--- config.mk ---
export PLATFORM = ihp-sg13g2
export DESIGN_NAME = sobel_result_writer_flat
export DESIGN_NICKNAME = d
export VERILOG_FILES = /design/src/rtl/sobel_pkg.sv /design/src/rtl/sobel_result_writer_if.sv /design/src/rtl/sobel_word_packer.sv /design/src/rtl/sobel_result_writer.sv /design/src/flat_wrapper.sv
export SDC_FILE = /design/constraint.sdc
export NUM_CORES = 1
export LEC_CHECK = 0
export ABC_AREA = 1
export BUFFER_PORTS_ARGS = -buffer_cell sg13g2_buf_2
export CORE_ASPECT_RATIO = 1.4
export CORE_MARGIN = 18
export CORE_UTILIZATION = 35
export DETAILED_ROUTE_END_ITERATION = 6
export GPL_TIMING_DRIVEN = 0
export HOLD_SLACK_MARGIN = 0.12
export SLEW_MARGIN = 15
export SYNTH_ARGS = -nofsm -noshare
export SYNTH_HDL_FRONTEND = slang
export SYNTH_HIERARCHICAL = 1
export SYNTH_SLANG_ARGS = --single-unit
--- constraint.sdc ---
create_clock -name clk -period 2.35 [get_ports clk]
set_input_delay 0.47 -clock clk [delete_from_list [all_inputs] [get_ports clk]]
set_output_delay 0.47 -clock clk [all_outputs]
set_load 0.01 [all_outputs]
--- src/rtl/sobel_pkg.sv ---
// Shared definitions for the sobel result writer.
// Holds the FSM state encoding, pixel/word geometry and default address geometry.
// Optional feature macro used by the files that import this package:
//   SOBEL_WRITER_THRESH_EN  (binary thresholding of accepted pixels)
package sobel_pkg;

  localparam int unsigned PIX_W         = 8;
  localparam int unsigned PIX_PER_WORD  = 8;
  localparam int unsigned WORD_W        = PIX_W * PIX_PER_WORD;
  localparam int unsigned LANE_W        = $clog2(PIX_PER_WORD);
  localparam int unsigned DEF_ADDR_W        = 20;
  localparam int unsigned DEF_WORDS_PER_ROW = 256;

  typedef enum logic [1:0] {
    ST_IDLE = 2'd0,
    ST_PACK = 2'd1,
    ST_DONE = 2'd2
  } writer_state_t;

endpackage

--- src/rtl/sobel_result_writer_if.sv ---
// Pixel-stream / SRAM-write bundle of the sobel result writer.
// Signals:
//   startEn, pix_valid, pix_data, flush, (thresh)  : source -> writer
//   pix_ready, we, write_addr, data, done          : writer -> source / SRAM
// Modports: master = pixel source / SRAM side, slave = the writer.
// thresh exists only when SOBEL_WRITER_THRESH_EN is defined.
interface sobel_result_writer_if
  import sobel_pkg::*;
#(
  parameter int unsigned ADDR_W = DEF_ADDR_W
) ();

  logic              startEn;
  logic              pix_valid;
  logic [PIX_W-1:0]  pix_data;
  logic              pix_ready;
  logic              flush;
  logic              we;
  logic [ADDR_W-1:0] write_addr;
  logic [WORD_W-1:0] data;
  logic              done;
`ifdef SOBEL_WRITER_THRESH_EN
  logic [PIX_W-1:0]  thresh;
`endif

  modport master (
`ifdef SOBEL_WRITER_THRESH_EN
    output thresh,
`endif
    output startEn, pix_valid, pix_data, flush,
    input  pix_ready, we, write_addr, data, done
  );

  modport slave (
`ifdef SOBEL_WRITER_THRESH_EN
    input  thresh,
`endif
    input  startEn, pix_valid, pix_data, flush,
    output pix_ready, we, write_addr, data, done
  );

endinterface

--- src/rtl/sobel_word_packer.sv ---
// Packs accepted 8-bit pixels into 64-bit words, lane 0 first.
// Ports:
//   clk, reset   : clock, synchronous active-high reset
//   accept       : a pixel is transferred this cycle
//   pix          : pixel value to store
//   flush        : emit a partial word (zero padded) if any lane is filled
//   emit_c       : combinational, a word is being completed this cycle
//   word_valid   : registered, word holds a new packed word (one cycle)
//   word         : last packed word, held between emissions
module sobel_word_packer
  import sobel_pkg::*;
(
  input  logic              clk,
  input  logic              reset,
  input  logic              accept,
  input  logic [PIX_W-1:0]  pix,
  input  logic              flush,
  output logic              emit_c,
  output logic              word_valid,
  output logic [WORD_W-1:0] word
);

  logic [LANE_W-1:0] cnt;
  logic [WORD_W-1:0] lanes;
  logic [WORD_W-1:0] lanes_ins_c;
  logic              full_c;

  // Insert the current pixel into its lane; unfilled lanes stay zero.
  always_comb begin
    lanes_ins_c = lanes;
    if (accept) begin
      lanes_ins_c[{cnt, 3'b000} +: PIX_W] = pix;
    end
  end

  // A flush together with the 8th accept yields just the full word.
  assign full_c = accept && (cnt == LANE_W'(PIX_PER_WORD - 1));
  assign emit_c = full_c || (flush && ((cnt != '0) || accept));

  always_ff @(posedge clk) begin
    if (reset) begin
      cnt        <= '0;
      lanes      <= '0;
      word_valid <= 1'b0;
      word       <= '0;
    end else begin
      word_valid <= emit_c;
      if (emit_c) begin
        word  <= lanes_ins_c;
        lanes <= '0;
        cnt   <= '0;
      end else if (accept) begin
        lanes <= lanes_ins_c;
        cnt   <= cnt + LANE_W'(1);
      end
    end
  end

endmodule

--- src/rtl/sobel_result_writer.sv ---
// Sobel result writer: packs the filter's pixel stream into 64-bit words and
// writes them row by row into the output SRAM, pulsing done with the last word.
// Ports:
//   clk    : system clock
//   reset  : synchronous active-high reset
//   bus    : sobel_result_writer_if.slave (pixel stream in, SRAM write out)
// Optional: SOBEL_WRITER_THRESH_EN stores each pixel as FF/00 against bus.thresh.
module sobel_result_writer
  import sobel_pkg::*;
#(
  parameter int unsigned ADDR_W        = DEF_ADDR_W,
  parameter int unsigned BASE_ADDR     = 768,
  parameter int unsigned WORDS_PER_ROW = DEF_WORDS_PER_ROW,
  parameter int unsigned ROW_STRIDE    = 256,
  parameter int unsigned NUM_ROWS      = 256
) (
  input  logic clk,
  input  logic reset,
  sobel_result_writer_if.slave bus
);

  localparam int unsigned COL_W = (WORDS_PER_ROW > 1) ? $clog2(WORDS_PER_ROW) : 1;
  localparam int unsigned ROW_W = (NUM_ROWS > 1) ? $clog2(NUM_ROWS) : 1;

  writer_state_t     state, state_n;
  logic [COL_W-1:0]  col, col_n;
  logic [ROW_W-1:0]  row, row_n;
  logic [ADDR_W-1:0] row_base, row_base_n;
  logic [ADDR_W-1:0] addr_q, addr_n;
  logic              done_q, done_n;
  logic              ready_q, ready_n;

  logic              accept_c;
  logic              flush_c;
  logic              emit_c;
  logic [PIX_W-1:0]  pix_store_c;
  logic              word_valid;
  logic [WORD_W-1:0] word;

  // ready is only ever high in PACK, so it also gates pixels in IDLE/DONE.
  assign accept_c = bus.pix_valid && ready_q;
  assign flush_c  = bus.flush && (state == ST_PACK);

`ifdef SOBEL_WRITER_THRESH_EN
  assign pix_store_c = (bus.pix_data >= bus.thresh) ? 8'hFF : 8'h00;
`else
  assign pix_store_c = bus.pix_data;
`endif

  sobel_word_packer u_packer (
    .clk        (clk),
    .reset      (reset),
    .accept     (accept_c),
    .pix        (pix_store_c),
    .flush      (flush_c),
    .emit_c     (emit_c),
    .word_valid (word_valid),
    .word       (word)
  );

  // Next state, address generation and registered output values.
  always_comb begin
    state_n    = state;
    col_n      = col;
    row_n      = row;
    row_base_n = row_base;
    addr_n     = addr_q;
    done_n     = 1'b0;
    case (state)
      ST_IDLE: begin
        if (bus.startEn) begin
          state_n    = ST_PACK;
          col_n      = '0;
          row_n      = '0;
          row_base_n = ADDR_W'(BASE_ADDR);
        end
      end
      ST_PACK: begin
        if (emit_c) begin
          addr_n = row_base + ADDR_W'(col);
          if (col == COL_W'(WORDS_PER_ROW - 1)) begin
            col_n      = '0;
            row_n      = row + ROW_W'(1);
            row_base_n = row_base + ADDR_W'(ROW_STRIDE);
            if (row == ROW_W'(NUM_ROWS - 1)) begin
              state_n = ST_DONE;
              done_n  = 1'b1;
            end
          end else begin
            col_n = col + COL_W'(1);
          end
        end
      end
      ST_DONE: state_n = ST_IDLE;
      default: state_n = ST_IDLE;
    endcase
    ready_n = (state_n == ST_PACK);
  end

  always_ff @(posedge clk) begin
    if (reset) begin
      state    <= ST_IDLE;
      col      <= '0;
      row      <= '0;
      row_base <= '0;
      addr_q   <= '0;
      done_q   <= 1'b0;
      ready_q  <= 1'b0;
    end else begin
      state    <= state_n;
      col      <= col_n;
      row      <= row_n;
      row_base <= row_base_n;
      addr_q   <= addr_n;
      done_q   <= done_n;
      ready_q  <= ready_n;
    end
  end

  assign bus.we         = word_valid;
  assign bus.data       = word;
  assign bus.write_addr = addr_q;
  assign bus.done       = done_q;
  assign bus.pix_ready  = ready_q;

endmodule
--- src/flat_wrapper.sv ---
// flat-port wrapper written by rule: the top's interface ports become plain ports
module sobel_result_writer_flat import sobel_pkg::*;
#(
  parameter int unsigned ADDR_W        = DEF_ADDR_W,
  parameter int unsigned BASE_ADDR     = 768,
  parameter int unsigned WORDS_PER_ROW = DEF_WORDS_PER_ROW,
  parameter int unsigned ROW_STRIDE    = 256,
  parameter int unsigned NUM_ROWS      = 256
)
  (clk, reset, bus_startEn, bus_pix_valid, bus_pix_data, bus_flush, bus_pix_ready, bus_we, bus_write_addr, bus_data, bus_done);
  sobel_result_writer_if #(.ADDR_W(ADDR_W)) bus_i ();
  input  logic clk;
  input  logic reset;
  input wire logic [$bits(bus_i.startEn)-1:0] bus_startEn;
  input wire logic [$bits(bus_i.pix_valid)-1:0] bus_pix_valid;
  input wire logic [$bits(bus_i.pix_data)-1:0] bus_pix_data;
  input wire logic [$bits(bus_i.flush)-1:0] bus_flush;
  output wire logic [$bits(bus_i.pix_ready)-1:0] bus_pix_ready;
  output wire logic [$bits(bus_i.we)-1:0] bus_we;
  output wire logic [$bits(bus_i.write_addr)-1:0] bus_write_addr;
  output wire logic [$bits(bus_i.data)-1:0] bus_data;
  output wire logic [$bits(bus_i.done)-1:0] bus_done;
  assign bus_i.startEn = bus_startEn;
  assign bus_i.pix_valid = bus_pix_valid;
  assign bus_i.pix_data = bus_pix_data;
  assign bus_i.flush = bus_flush;
  assign bus_pix_ready = bus_i.pix_ready;
  assign bus_we = bus_i.we;
  assign bus_write_addr = bus_i.write_addr;
  assign bus_data = bus_i.data;
  assign bus_done = bus_i.done;
  sobel_result_writer #(.ADDR_W(ADDR_W), .BASE_ADDR(BASE_ADDR), .WORDS_PER_ROW(WORDS_PER_ROW), .ROW_STRIDE(ROW_STRIDE), .NUM_ROWS(NUM_ROWS)) u_core (.clk(clk), .reset(reset), .bus(bus_i));
endmodule
--- ihp-sg13g2_excerpts/config.mk ---
# From ihp-sg13g2/config.mk (excerpt)
# A value set with ?= is a default, which the design's own settings replace.
export DONT_USE_CELLS += \
sg13g2_lgcp_1 \
sg13g2_sighold \
sg13g2_slgcp_1 \
sg13g2_dfrbp_2
export MIN_ROUTING_LAYER    ?= Metal2
export MAX_ROUTING_LAYER    ?= Metal5
--- ihp-sg13g2_excerpts/tech.lef ---
# From ihp-sg13g2/lef/sg13g2_tech.lef (excerpt)
LAYER Metal1
  TYPE ROUTING ;
  DIRECTION HORIZONTAL ;
  PITCH 0.42 ;
  WIDTH 0.16 ;
END Metal1
LAYER Metal2
  TYPE ROUTING ;
  DIRECTION VERTICAL ;
  PITCH 0.48 ;
  WIDTH 0.20 ;
END Metal2
LAYER Metal3
  TYPE ROUTING ;
  DIRECTION HORIZONTAL ;
  PITCH 0.42 ;
  WIDTH 0.20 ;
END Metal3
LAYER Metal4
  TYPE ROUTING ;
  DIRECTION VERTICAL ;
  PITCH 0.48 ;
  WIDTH 0.20 ;
END Metal4
LAYER Metal5
  TYPE ROUTING ;
  DIRECTION HORIZONTAL ;
  PITCH 0.42 ;
  WIDTH 0.20 ;
END Metal5
# From ihp-sg13g2/lef/sg13g2_stdcell.lef (excerpt)
SITE CoreSite
  CLASS CORE ;
  SIZE 0.48 BY 3.78 ;
END CoreSite
--- ihp-sg13g2_excerpts/setRC.tcl ---
# From ihp-sg13g2/setRC.tcl (excerpt)
# Resistance in kohm and capacitance in pF, per um of wire. Final timing uses extracted values instead.
set_layer_rc -layer Metal2 -resistance 2.53519E-03 -capacitance 1.69121E-04
set_layer_rc -layer Metal3 -resistance 1.54329E-03 -capacitance 1.82832E-04
set_layer_rc -layer Metal4 -resistance 6.31424E-04 -capacitance 1.66454E-04
set_layer_rc -layer Metal5 -resistance 6.84051E-04 -capacitance 8.57431E-05
set_wire_rc -signal -resistance 2.07259E-03 -capacitance 1.73072E-04
set_wire_rc -clock -resistance 2.48603E-03 -capacitance 1.44812E-04
--- ihp-sg13g2_excerpts/cells.lib ---
/* Excerpt of the cell library that the flow read, with its values unchanged. Cells: for some kinds
   of gate, the type with the most instances after synthesis (run 1). It also covers part of the
   worst setup path after layout (run 1). Some of that path's arcs have their delay table, in full.
   The other tables are samples, cut to their first index points. Other cells, attributes and tables
   are omitted. */
/* ihp-sg13g2/lib/sg13g2_stdcell_typ_1p20V_25C.lib */
library (sg13g2_stdcell_typ_1p20V_25C) {
  delay_model : table_lookup;
  capacitive_load_unit (1,pf);
  leakage_power_unit : "1pW";
  time_unit : "1ns";
  voltage_unit : "1V";
  input_threshold_pct_fall : 50;
  input_threshold_pct_rise : 50;
  nom_temperature : 25;
  nom_voltage : 1.2;
  output_threshold_pct_fall : 50;
  output_threshold_pct_rise : 50;
  slew_lower_threshold_pct_fall : 20;
  slew_lower_threshold_pct_rise : 20;
  slew_upper_threshold_pct_fall : 80;
  slew_upper_threshold_pct_rise : 80;
  operating_conditions (sg13g2_stdcell_typ_1p20V_25C) {
    process : 1;
    temperature : 25;
    voltage : 1.2;
  }
  lu_table_template (TIMING_DELAY_7x7ds1) {
    variable_1 : input_net_transition;
    variable_2 : total_output_net_capacitance;
  }
  power_lut_template (passive_POWER_7x1ds1) {
    variable_1 : input_transition_time;
  }
  cell (sg13g2_a21oi_1) {
    area : 9.072;
    cell_leakage_power : 114.477;
    pin (Y) {
      direction : "output";
      function : "!((A1*A2)+B1)";
    }
    pin (A1) {
      direction : "input";
      capacitance : 0.00301392;
    }
    pin (A2) {
      direction : "input";
      capacitance : 0.00304949;
    }
    pin (B1) {
      direction : "input";
      capacitance : 0.00287829;
    }
  }
  cell (sg13g2_dfrbpq_1) {
    area : 48.9888;
    cell_leakage_power : 510.516;
    pin (Q) {
      direction : "output";
      function : "IQ";
    }
    pin (CLK) {
      direction : "input";
      capacitance : 0.00276968;
      internal_power () {
        rise_power (passive_POWER_7x1ds1) {
          index_1 ("0.0186, 0.0966");
          values ( \
            "0.0110468, 0.0106605" \
          );
        }
      }
    }
    pin (D) {
      direction : "input";
      capacitance : 0.00141962;
    }
    pin (RESET_B) {
      direction : "input";
      capacitance : 0.00508666;
    }
    ff (IQ,IQN) {
      clear : "RESET_B'";
      clocked_on : "CLK";
      next_state : "D";
    }
  }
  cell (sg13g2_nand2_1) {
    area : 7.2576;
    cell_leakage_power : 81.2456;
    pin (Y) {
      direction : "output";
      function : "!(A*B)";
    }
    pin (A) {
      direction : "input";
      capacitance : 0.00288593;
    }
    pin (B) {
      direction : "input";
      capacitance : 0.00297812;
    }
  }
  cell (sg13g2_nor2_1) {
    area : 7.2576;
    cell_leakage_power : 82.9235;
    pin (Y) {
      direction : "output";
      function : "!(A+B)";
    }
    pin (A) {
      direction : "input";
      capacitance : 0.00304068;
    }
    pin (B) {
      direction : "input";
      capacitance : 0.00291906;
    }
  }
  cell (sg13g2_nor2_2) {
    area : 10.8864;
    pin (Y) {
      direction : "output";
      function : "!(A+B)";
      timing () {
        related_pin : "A";
        timing_sense : negative_unate;
        timing_type : combinational;
        cell_rise (TIMING_DELAY_7x7ds1) {
          index_1 ("0.0186, 0.0966, 0.174, 0.3294, 0.6408, 1.263, 2.5074");
          index_2 ("0.001, 0.0234, 0.039, 0.0648, 0.108, 0.18, 0.3");
          values ( \
            "0.0393946, 0.106203, 0.15156, 0.226241, 0.351065, 0.55913, 0.905332", \
            "0.0627281, 0.136898, 0.183051, 0.258155, 0.383367, 0.591488, 0.938075", \
            "0.0745904, 0.16073, 0.209575, 0.286174, 0.411712, 0.620061, 0.966714", \
            "0.0886413, 0.198483, 0.254663, 0.338018, 0.468399, 0.678387, 1.02547", \
            "0.103554, 0.253653, 0.325128, 0.424193, 0.570256, 0.792368, 1.14477", \
            "0.12346, 0.326083, 0.422011, 0.551189, 0.728166, 0.984079, 1.36435", \
            "0.151259, 0.4223, 0.551574, 0.725507, 0.961217, 1.27751, 1.72753" \
          );
        }
      }
    }
    pin (A) {
      direction : "input";
      capacitance : 0.00580332;
    }
    pin (B) {
      direction : "input";
      capacitance : 0.00560432;
    }
  }
  cell (sg13g2_o21ai_1) {
    area : 9.072;
    cell_leakage_power : 126.64;
    pin (Y) {
      direction : "output";
      function : "!((A1+A2)*B1)";
      timing () {
        related_pin : "A2";
        timing_sense : negative_unate;
        timing_type : combinational;
        cell_rise (TIMING_DELAY_7x7ds1) {
          index_1 ("0.0186, 0.0966, 0.174, 0.3294, 0.6408, 1.263, 2.5074");
          index_2 ("0.001, 0.0234, 0.039, 0.0648, 0.108, 0.18, 0.3");
          values ( \
            "0.0584838, 0.216364, 0.323736, 0.501108, 0.797254, 1.29094, 2.11355", \
            "0.0878974, 0.251992, 0.359716, 0.537206, 0.834034, 1.32767, 2.1505", \
            "0.108542, 0.286795, 0.394957, 0.572486, 0.869307, 1.3633, 2.186", \
            "0.138326, 0.351492, 0.466028, 0.646014, 0.942668, 1.43697, 2.25916", \
            "0.182284, 0.454787, 0.590403, 0.787454, 1.09313, 1.58775, 2.4096", \
            "0.246029, 0.602823, 0.773941, 1.01491, 1.36082, 1.8818, 2.7062", \
            "0.341258, 0.812032, 1.03885, 1.34698, 1.78162, 2.39048, 3.28783" \
          );
        }
      }
    }
    pin (A1) {
      direction : "input";
      capacitance : 0.00337155;
    }
    pin (A2) {
      direction : "input";
      capacitance : 0.0033406;
    }
    pin (B1) {
      direction : "input";
      capacitance : 0.00320963;
    }
  }
}
* Cells and area after synthesis (run 1), for the excerpt's cell types
Cells by type:
- nand2_1 | count 216, area of all instances 1567.6 um2
- dfrbpq_1 | count 183, area of all instances 8965.0 um2
- a21oi_1 | count 95, area of all instances 861.8 um2
- nor2_1 | count 49, area of all instances 355.6 um2
- o21ai_1 | count 48, area of all instances 435.5 um2
- nor2_2 | count 4, area of all instances 43.5 um2
- other types (24) | count 345, area of all instances 3588.8 um2
- total | count 940, area of all instances 15817.8 um2

* Slew, load and delay along the final worst setup path (run 1)
With extracted wires. A load is pins plus wire; the timer also models wire resistance, so a delay can differ from the table's value at that load.
Launch: path kind register -> register, launch clock arrival 0.3682 ns
Arc by arc:
- dfrbpq_1 | arc CLK->Q, edge in and out rise->rise, input wire delay 0.0000 ns, input slew 0.0271 ns, load capacitance 0.0163 pF, cell delay 0.2049 ns
- inv_1 | arc A->Y, edge in and out rise->fall, input wire delay 0.0001 ns, input slew 0.0742 ns, load capacitance 0.0124 pF, cell delay 0.0700 ns
- nor2_2 | arc A->Y, edge in and out fall->rise, input wire delay 0.0001 ns, input slew 0.0540 ns, load capacitance 0.0284 pF, cell delay 0.1345 ns
- inv_2 | arc A->Y, edge in and out rise->fall, input wire delay 0.0006 ns, input slew 0.1322 ns, load capacitance 0.0279 pF, cell delay 0.0937 ns
- nor2b_2 | arc A->Y, edge in and out fall->rise, input wire delay 0.0002 ns, input slew 0.0719 ns, load capacitance 0.0149 pF, cell delay 0.0890 ns
- nand2_2 | arc B->Y, edge in and out rise->fall, input wire delay 0.0004 ns, input slew 0.0837 ns, load capacitance 0.0168 pF, cell delay 0.0914 ns
- nand2_2 | arc A->Y, edge in and out fall->rise, input wire delay 0.0002 ns, input slew 0.0653 ns, load capacitance 0.0286 pF, cell delay 0.0798 ns
- nand3_1 | arc C->Y, edge in and out rise->fall, input wire delay 0.0008 ns, input slew 0.0746 ns, load capacitance 0.0032 pF, cell delay 0.0892 ns
- buf_2 | arc A->X, edge in and out fall->fall, input wire delay 0.0000 ns, input slew 0.0560 ns, load capacitance 0.0323 pF, cell delay 0.1207 ns
- nor2_2 | arc B->Y, edge in and out fall->rise, input wire delay 0.0002 ns, input slew 0.0618 ns, load capacitance 0.0106 pF, cell delay 0.0747 ns
- nand4_1 | arc A->Y, edge in and out rise->fall, input wire delay 0.0001 ns, input slew 0.0655 ns, load capacitance 0.0133 pF, cell delay 0.1734 ns
- nand2_2 | arc A->Y, edge in and out fall->rise, input wire delay 0.0002 ns, input slew 0.1777 ns, load capacitance 0.0199 pF, cell delay 0.0958 ns
- buf_2 | arc A->X, edge in and out rise->rise, input wire delay 0.0002 ns, input slew 0.0766 ns, load capacitance 0.0561 pF, cell delay 0.1672 ns
- inv_4 | arc A->Y, edge in and out rise->fall, input wire delay 0.0009 ns, input slew 0.1209 ns, load capacitance 0.0171 pF, cell delay 0.0508 ns
- buf_4 | arc A->X, edge in and out fall->fall, input wire delay 0.0002 ns, input slew 0.0344 ns, load capacitance 0.0122 pF, cell delay 0.0778 ns
- buf_1 | arc A->X, edge in and out fall->fall, input wire delay 0.0001 ns, input slew 0.0246 ns, load capacitance 0.0428 pF, cell delay 0.1534 ns
- o21ai_1 | arc A2->Y, edge in and out fall->rise, input wire delay 0.0012 ns, input slew 0.1373 ns, load capacitance 0.0036 pF, cell delay 0.1190 ns
- a21oi_1 | arc B1->Y, edge in and out rise->fall, input wire delay 0.0000 ns, input slew 0.1001 ns, load capacitance 0.0020 pF, cell delay 0.0481 ns
At the end point: arrival time 2.3070 ns, required time 2.6026 ns, setup slack 0.2955 ns

==> out/metrics.csv, run 1 <==
metric,value,unit
status,"finished, violations left",
violations,max-fanout violations,
track_usage,6.774,%
power,7.618,mW
syn_area_per_cell,16.83,um^2
cts_root_buffer,buf_8,
dr.pass1.iters,4,
grt_overflow,0,
ys_seq_elements,183,
grt_max_degree,17,
cts.path.max_buffers,3,
vdd_ir_drop_max,8.324,mV
route.metal4.wl,818,um
tightest_slew,0.4254,ns
synth.cell_area,0.01582,mm^2
synth_comb_area_leader,simple AND/OR/NAND/NOR gates,
dp_slack,-0.4167,ns
placed_cells,1264,
fillCellCount,2747,
drcViolationCount,0,
io_pins,100,
setup_violations,0,
ant_nets,0,
nNetsFinal,1334,
synth_top_area_share,56.68,%
rows,66,
synthCells,940,
max_freq,0.4867,GHz
drt_iter0_drc,348,
holdWs,0.2844,ns
r2r_slack,0.30,ns
rr_endpoint,u_core/row_base[15],
ys_types,30,
die_w,215.7,um
synth_compound_area_share,8.671,%
finalCritPeriodShare,87.42,%
synth_xor_area_share,0.3671,%
start_util,35.41,%
io_buffers,99,
synth_top_area_cell,dfrbpq_1,
stdcell_area,0.01997,mm^2
yosys-top-cells-area,"dfrbpq_1 (57%), nand2_1 (9.9%), nand2_2 (8.4%)",
p_leak,1646,nW
ctsHoldBuffers,0,
avgViaCountPerCell,5.178,
dp_hpwl,24210,um
final.setup.tns,0,ns
grt_pass1_wl,47590,um
layout-drive-gt1-share,25.08,%
holdCritPathClass,reg -> reg,
min_from,u_core/row_base[10],
nWellTaps,0,
worst_ep_arrival_time,2.31,ns
dieHeight,287.5,um
final_hold_viol_count,0,
grt_pass1_vias,7207,
multi_input_area,0.005761,mm^2
wl_metal2,17170,um
synth-seq-area-share,56.68,%
r2r_cells,17,
rsz0062_at_grt,no,
max_slew_margin,83.03,%
seqCellArea,0.008965,mm^2
n_antenna_cell,0,
grt_antenna_before_repair,0,
coreArea,0.04467,mm^2
cts_sinks,183,
worstSetupPathType,reg -> reg,
drv_cap,0,
final_cell_mix,"nand2_1 (214), dfrbpq_1 (183), tiehi (183)",
end_kind,flop,
tritoncts,done,
fin_util,44.70,%
crit_start,u_core/bus.pix_ready,
drt-total-wl,30910,um
clkLatencyLatePin,0.39,ns
reg2reg_from,u_core/bus.pix_ready,
wl_metal3,12920,um
fp.dieArea,0.06201,mm^2
synthFlopType,dfrbpq_1,
final_max_slew_viol_count,0,
cp-endpoint,u_core/row_base[15],
yosys_warnings,5,
synth_mux_area_share,0,%
gp_congestion,0.4878,
final_cells,1328,
setup.worst_path.start_class,flop,
syn2layout_area_growth,26.23,%
crit_fanout,8,
drv_fanout,1,
cp.required,2.60,ns
num_vias,6877,
skew,0.02075,ns
dpl_cell_area,0.01835,mm^2
final_common_cell,nand2_1,
wl_per_cell,23.27,um
powerDensity,381.5,mW/mm^2
synthSimpleGateAreaFrac,27.29,%
htreeDepth,5,
setup_slack,0.2955,ns
period_minus_slack,2.054,ns
cts-buffers-inserted,49,
cts.clk_slew.worst_paths,0.03,ns
[cell families (layout without fill, tap and decap cells)]
group / Yosys count / in the layout
AND/OR/NAND/NOR: 497 / 497
flip-flops: 183 / 183
AO/OA/AOI/OAI: 149 / 149
buffers and inverters: 105 / 312
XOR/XNOR: 4 / 4
other: 2 / 183
[layer usage]
metal / GRT usage (%) / share of wire [%] / vias up
Metal5: 0 / 0 / -
Metal4: 0 / 2.6 / 0
Metal3: 10.35 / 42 / 111
Metal2: 17.44 / 56 / 3011
Metal1: - / - / 3755
[critical path, cell delays in order, from the launching register on]
cell and delay [ns]:
dfrbpq_1 0.20, inv_1 0.07, nor2_2 0.13, inv_2 0.09, nor2b_2 0.09, nand2_2 0.09, nand2_2 0.08, nand3_1 0.09
buf_2 0.12, nor2_2 0.07, nand4_1 0.17, nand2_2 0.10, buf_2 0.17, inv_4 0.05, buf_4 0.08, buf_1 0.15
o21ai_1 0.12, a21oi_1 0.05
[registers in the layout, indices dropped and copies added, names as in the netlist, 3 cells and up]
name                   cells
u_core/u_packer/word      64
u_core/row                 8
u_core/u_packer/lanes     64
u_core/u_packer/cnt        3
u_core/row_base           12
u_core/col                 8
u_core/bus.write_addr     20
[cell usage after synthesis, types with 2 or more instances]
| library cell | instances |
|---|---|
| dfrbpq_1 | 183 |
| buf_8 | 19 |
| nand3_1 | 58 |
| nand2_1 | 216 |
| a21oi_1 | 95 |
| inv_1 | 48 |
| nor2_2 | 4 |
| inv_2 | 3 |
| nor2_1 | 49 |
| tiehi | 2 |
| nor3_1 | 8 |
| o21ai_1 | 48 |
| buf_4 | 5 |
| nor3_2 | 5 |
| nand4_1 | 7 |
| a22oi_1 | 3 |
| buf_2 | 16 |
| nor2b_1 | 21 |
| xnor2_1 | 4 |
| nand2_2 | 122 |
| buf_1 | 12 |
| nand2b_1 | 3 |
| and3_1 | 2 |
[worst min-delay path by stage]
stage                          endpoint  slack (ns)  cells past startpoint
3_3_place_gp              u_core/row[3]        0.27                      2
6_report            u_core/row_base[10]        0.28                      2
4_1_cts        u_core/bus.write_addr[6]        0.29                      2
5_1_grt                   u_core/col[1]        0.27                      2
2_1_floorplan             u_core/row[3]        0.26                      2
3_5_place_dp   u_core/bus.write_addr[6]        0.28                      2
[power by group]
group / total [mW] / internal, mW / switching (mW)
combinational: 0.316 / 0.109 / 0.207
clock: 3.04 / 2.03 / 1.00
sequential: 4.26 / 4.26 / 0.00930
total: 7.62 / 6.40 / 1.22
[repair_timing]
item,4_1_cts,5_1_grt
gates resized for setup,3,5
setup buffers,1,5
hold endpoints to repair,0,0
pin swaps,1,2
endpoints found under the setup margin,33,22
[final cells by class]
type | instances | share of cell area (%)
sequential | 183 | 44.90
inverter | 52 | 1.481
buffer | 53 | 3.998
tie | 183 | 6.652
multi-input combinational | 650 | 28.85
timing repair buffer | 149 | 6.343
clock buffer | 49 | 7.533
clock inverter | 9 | 0.2453
Note: power is estimated with default switching activity, not from simulation.
==> run 2: changes to the inputs <==
--- a/config.mk
+++ b/config.mk
@@ -16,5 +16,4 @@
 export SLEW_MARGIN = 15
 export SYNTH_ARGS = -nofsm -noshare
 export SYNTH_HDL_FRONTEND = slang
-export SYNTH_HIERARCHICAL = 1
 export SYNTH_SLANG_ARGS = --single-unit
==> out/metrics.csv, run 2 <==
metric,value,unit
final_hold_viol_count,0,
worstSetupPathType,reg -> reg,
stdcell_area,0.01807,mm^2
gp_congestion,0.5007,
critPathBufInv,7,
track_usage,7.213,%
cpLargestDelayFamily,buffers and inverters,
die_w,205.0,um
p_sw,1.181,mW
final_cell_mix,"dfrbpq_1 (183), tiehi (183), nor2_1 (145)",
yosysMostFrequentCell,dfrbpq_1,
grt_antenna_before_repair,0,
final_max_slew_viol_count,0,
setup_slack,0.2335,ns
post-cts-setup-buffer-count,0,
synth_mux_area_share,0,%
max_freq,0.4725,GHz
drt_iter0_drc,276,
start_util,35.44,%
grt_overflow,0,
coreArea,0.03949,mm^2
rows,62,
synthCells,790,
cts_sinks,183,
cts.path.max_buffers,3,
dp_slack,0.01279,ns
synth_top_area_share,64.08,%
path_cells,nand2_1 > buf_4 > buf_1 > nor2_2 > nand2_2 > buf_1 > nand2_2 > nor2_1 > buf_2 > buf_1 > buf_1 > buf_1 > nand2_1 > o21ai_1,
powerDensity,416.6,mW/mm^2
yosys_warnings,1,
clkLatencyLatePin,0.37,ns
cp.required,2.58,ns
grt_max_degree,17,
cp-endpoint,u_core.u_packer.word[48],
holdCritPathClass,reg -> reg,
r2r_slack,0.23,ns
synth_xor_area_share,0.2075,%
placed_cells,1113,
drv_cap,0,
seqPwrFrac,56.6,%
nWellTaps,0,
violations,max-fanout violations,
grt_pass1_wl,45300,um
final.setup.tns,0,ns
worst-path-stages,14,
layout-drive-gt1-share,15.63,%
dp_hpwl,23160,um
ant_nets,0,
drt-total-wl,29470,um
crit_path_frequent_cell,buf_1,
cts.clk_slew.worst_paths,0.03,ns
synth-seq-area-share,64.08,%
rsz0062_at_grt,no,
dr.pass1.iters,4,
drcViolationCount,0,
clockPowerShare,40.0,%
synthFlopType,dfrbpq_1,
n_antenna_cell,0,
avgViaCountPerCell,5.411,
cts-buffers-inserted,49,
crit_fanout,8,
setup.worst_path.start_class,flop,
cts_root_buffer,buf_8,
yosys-top-cells-count,"dfrbpq_1 (183), nor2_1 (145), nand2_1 (105)",
ys_seq_elements,183,
r2r_cells,14,
p_int,6.346,mW
io_pins,100,
p_leak,1423,nW
power,7.528,mW
final_cells,1171,
synth.cell_area,0.01399,mm^2
synthSimpleGateAreaFrac,15.74,%
synth_top_area_cell,dfrbpq_1,
status,"finished, violations left",
synth_compound_area_share,14.85,%
setup_violations,0,
holdWs,0.2830,ns
tritoncts,done,
nNetsFinal,1177,
fin_util,45.77,%
dieHeight,272.6,um
fp.dieArea,0.05587,mm^2
reg2reg_from,u_core.u_packer.cnt[0],
ys_types,27,
synth_comb_area_leader,simple AND/OR/NAND/NOR gates,
finalCritPeriodShare,90.06,%
ctsHoldBuffers,0,
htreeDepth,5,
dpl_cell_area,0.01652,mm^2
syn2layout_area_growth,29.15,%
critPathMaxStageDelay,0.22,ns
max_slew_margin,85.92,%
wl_per_cell,25.17,um
combPwrFrac,3.3,%
skew,0.004972,ns
swShare,15.68,%
period_minus_slack,2.116,ns
syn_area_per_cell,17.71,um^2
grt_pass1_vias,6549,
tightest_slew,0.3529,ns
drv_fanout,1,
vdd_ir_drop_max,7.188,mV
critical_path.slowest_cell,dfrbpq_1,
num_vias,6336,
io_buffers,99,
rr_endpoint,u_core.u_packer.word[48],
crit_start,u_core.u_packer.cnt[0],
end_kind,flop,
worst_ep_arrival_time,2.34,ns
yosys-top-cells-area,"dfrbpq_1 (64%), nor2_1 (7.5%), o21ai_1 (6.0%)",
==> run 2: cell types whose count changed after synthesis, moves of 7 or more <==
| cell | delta |
|---|---|
| a21oi_1 | -25 |
| a22oi_1 | +51 |
| nor2b_1 | -15 |
| nand3_1 | -52 |
| buf_2 | -7 |
| nand2_2 | -115 |
| o21ai_1 | +45 |
| buf_1 | +10 |
| buf_8 | -18 |
| nand2_1 | -111 |
| nor2_1 | +96 |
==> run 2: layout make-up <==
class | count | area (um^2)
fillers | 2378 | 21410
flip-flops and latches | 183 | 8965
multi-input cells | 509 | 4311
clock buffers | 49 | 1504
tie cells | 183 | 1328
repair buffers | 141 | 1205
plain buffers | 41 | 395.5
inverters | 56 | 313.9
clock inverters | 9 | 48.99
==> run 2: cell families after synthesis <==
group / after synthesis
AO/OA/AOI/OAI: 218
AND/OR/NAND/NOR: 289
buffers and inverters: 97
XOR/XNOR: 2
flip-flops: 183
other: 1
==> run 2: repair_timing <==
action                                  in CTS  in global routing
endpoints found under the setup margin       0                 35
endpoints found under the hold margin        0                  0
resized for setup                            0                  1
==> run 2: power by group through the flow <==
stage               Sequential [mW]  Clock [mW]  Combinational, mW
floorplan                      4.30           0              0.151
global placement               4.30           0              0.226
detailed placement             4.30           0              0.246
CTS                            4.26        3.06              0.247
global route                   4.26        3.19              0.285
finish                         4.26        3.01              0.251
==> run 2: worst reg2reg max path, delay by kind of cell (launching register included) <==
family	cells	stage delay, ns
buffers and inverters	7	1.17
AND/OR/NAND/NOR	6	0.51
flip-flops	1	0.22
AO/OA/AOI/OAI	1	0.06
==> run 2: how the worst min path moves through the flow <==
stage,from,endpoint,cells past startpoint
floorplan,u_core.row[5],u_core.row[5],2
global placement,u_core.row_base[10],u_core.row_base[10],2
detailed placement,u_core.row_base[10],u_core.row_base[10],2
CTS,u_core.row_base[10],u_core.row_base[10],2
global route,u_core.row_base[10],u_core.row_base[10],2
finish,u_core.bus.write_addr[6],u_core.bus.write_addr[6],2
==> run 2: per-layer routing <==
metal   track usage, %  vias to the layer above  routed length [um]
Metal5               0                        -                  26
Metal1               -                     3350                   -
Metal2           19.35                     2854               16430
Metal3           10.45                      130               12010
Metal4         0.08826                        2                1000
==> run 3: changes to the inputs <==
--- a/config.mk
+++ b/config.mk
@@ -9,10 +9,11 @@
 export BUFFER_PORTS_ARGS = -buffer_cell sg13g2_buf_2
 export CORE_ASPECT_RATIO = 1.4
 export CORE_MARGIN = 18
-export CORE_UTILIZATION = 35
+export CORE_UTILIZATION = 57
 export DETAILED_ROUTE_END_ITERATION = 6
 export GPL_TIMING_DRIVEN = 0
 export HOLD_SLACK_MARGIN = 0.12
+export PLACE_DENSITY = 0.82
 export SLEW_MARGIN = 15
 export SYNTH_ARGS = -nofsm -noshare
 export SYNTH_HDL_FRONTEND = slang
==> out/metrics.csv, run 3 (synthesized netlist as in run 2, its figures left out) <==
metric,value,unit
coreArea,0.02395,mm^2
track_usage,10.20,%
cp.required,2.58,ns
grt_antenna_before_repair,0,
finalCritPeriodShare,91.14,%
vdd_ir_drop_max,8.018,mV
seqPwrFrac,56.8,%
swShare,15.44,%
max_freq,0.4669,GHz
fp.dieArea,0.03729,mm^2
end_kind,flop,
critical_path.slowest_cell,buf_1,
nWellTaps,0,
p_int,6.346,mW
io_buffers,99,
final_max_slew_viol_count,0,
critPathMaxStageDelay,0.27,ns
die_w,168.4,um
period_minus_slack,2.142,ns
violations,max-fanout violations,
tightest_slew,0.3526,ns
drt_iter0_drc,458,
cts.clk_slew.worst_paths,0.03,ns
rsz0062_at_grt,no,
placed_cells,1113,
grt_overflow,0,
drcViolationCount,0,
p_sw,1.159,mW
drt-total-wl,28050,um
powerDensity,415.4,mW/mm^2
start_util,58.42,%
p_leak,484.3,nW
setup_slack,0.2081,ns
setup.worst_path.start_class,flop,
io_pins,100,
grt_pass1_vias,6265,
combPwrFrac,3.3,%
clkLatencyLatePin,0.37,ns
fin_util,75.45,%
grt_pass1_wl,42700,um
dieHeight,221.4,um
drv_cap,0,
dr.pass1.iters,5,
ctsHoldBuffers,0,
crit_path_frequent_cell,buf_1,
cpLargestDelayFamily,buffers and inverters,
dp_slack,0.1385,ns
final_hold_viol_count,0,
holdWs,0.2825,ns
grt_max_degree,17,
htreeDepth,5,
syn2layout_area_growth,29.14,%
final.setup.tns,0,ns
holdCritPathClass,reg -> reg,
ant_nets,0,
cts.repair.resized,0,
wl_per_cell,23.96,um
status,"finished, violations left",
skew,0.008924,ns
rows,48,
cts_root_buffer,buf_8,
num_vias,6454,
worst_ep_arrival_time,2.38,ns
post-cts-setup-buffer-count,0,
clockPowerShare,39.9,%
cts_sinks,183,
nNetsFinal,1177,
drv_fanout,1,
path_cells,nand2_1 > buf_4 > buf_1 > nor2_2 > nand2_2 > buf_1 > nand2_2 > inv_1 > nor2_1 > inv_2 > buf_1 > buf_4 > buf_1 > o21ai_1,
crit_fanout,8,
final_cell_mix,"dfrbpq_1 (183), tiehi (183), nor2_1 (145)",
setup_violations,0,
dp_hpwl,21710,um
gp_congestion,0.4917,
tritoncts,done,
final_cells,1171,
worstSetupPathType,reg -> reg,
cts.path.max_buffers,3,
avgViaCountPerCell,5.512,
max_slew_margin,85.94,%
critPathBufInv,8,
cts-buffers-inserted,49,
n_antenna_cell,0,
layout-drive-gt1-share,15.54,%
==> run 3: changes by cell type in the layout (fill, tap and decap cells not counted) <==
| cell | before | now |
|---|---|---|
| buf_1 | 63 | 64 |
| buf_2 | 109 | 108 |
==> run 3: worst paths after layout <==
check | from | to | slack, ns | cells past startpoint
worst max-delay path | u_core.u_packer.cnt[0] | u_core.u_packer.word[46] | 0.21 | 14
worst min-delay path | u_core.bus.write_addr[9] | u_core.bus.write_addr[9] | 0.28 | 2
worst max register to register | u_core.u_packer.cnt[0] | u_core.u_packer.word[46] | 0.21 | 14
worst min register to register | u_core.bus.write_addr[9] | u_core.bus.write_addr[9] | 0.28 | 2
==> run 3: cell type report <==
cell class | instances | area, um^2
Clock inverter | 9 | 48.99
Tie cell | 183 | 1328
Multi-Input combinational cell | 509 | 4311
Timing Repair Buffer | 141 | 1203
Inverter | 56 | 313.9
Clock buffer | 49 | 1504
Buffer | 41 | 395.5
Fill cell | 1003 | 5880
Sequential cell | 183 | 8965
==> run 3: layer usage <==
metal	vias to the layer above	GRT usage, %	routed length, um
Metal5	-	0	39
Metal4	7	0.5305	1880
Metal3	242	13.21	10300
Metal2	2849	29.18	15830
Metal1	3356	-	-
==> run 3: stage by stage <==
step | area (um^2) | power [mW]
floorplan | 15310 | 4.450
detailed placement | 16520 | 4.540
global placement | 16210 | 4.518
finish | 18070 | 7.506
global route | 18070 | 7.697
CTS | 18070 | 7.515
==> run 3: power by group through the flow <==
stage,clock network (mW),registers (mW),logic (mW)
after floorplan,0,4.30,0.151
after global placement,0,4.30,0.219
after detailed placement,0,4.30,0.241
after CTS,3.01,4.26,0.244
after global routing,3.16,4.26,0.280
final,2.99,4.26,0.251
==> run 3: worst reg2reg max path, stage delays in order (launching register included) <==
cell and delay [ns]:
dfrbpq_1 0.23, nand2_1 0.06, buf_4 0.10, buf_1 0.17, nor2_2 0.09, nand2_2 0.05
buf_1 0.20, nand2_2 0.13, inv_1 0.07, nor2_1 0.06, inv_2 0.08, buf_1 0.27
buf_4 0.20, buf_1 0.19, o21ai_1 0.12
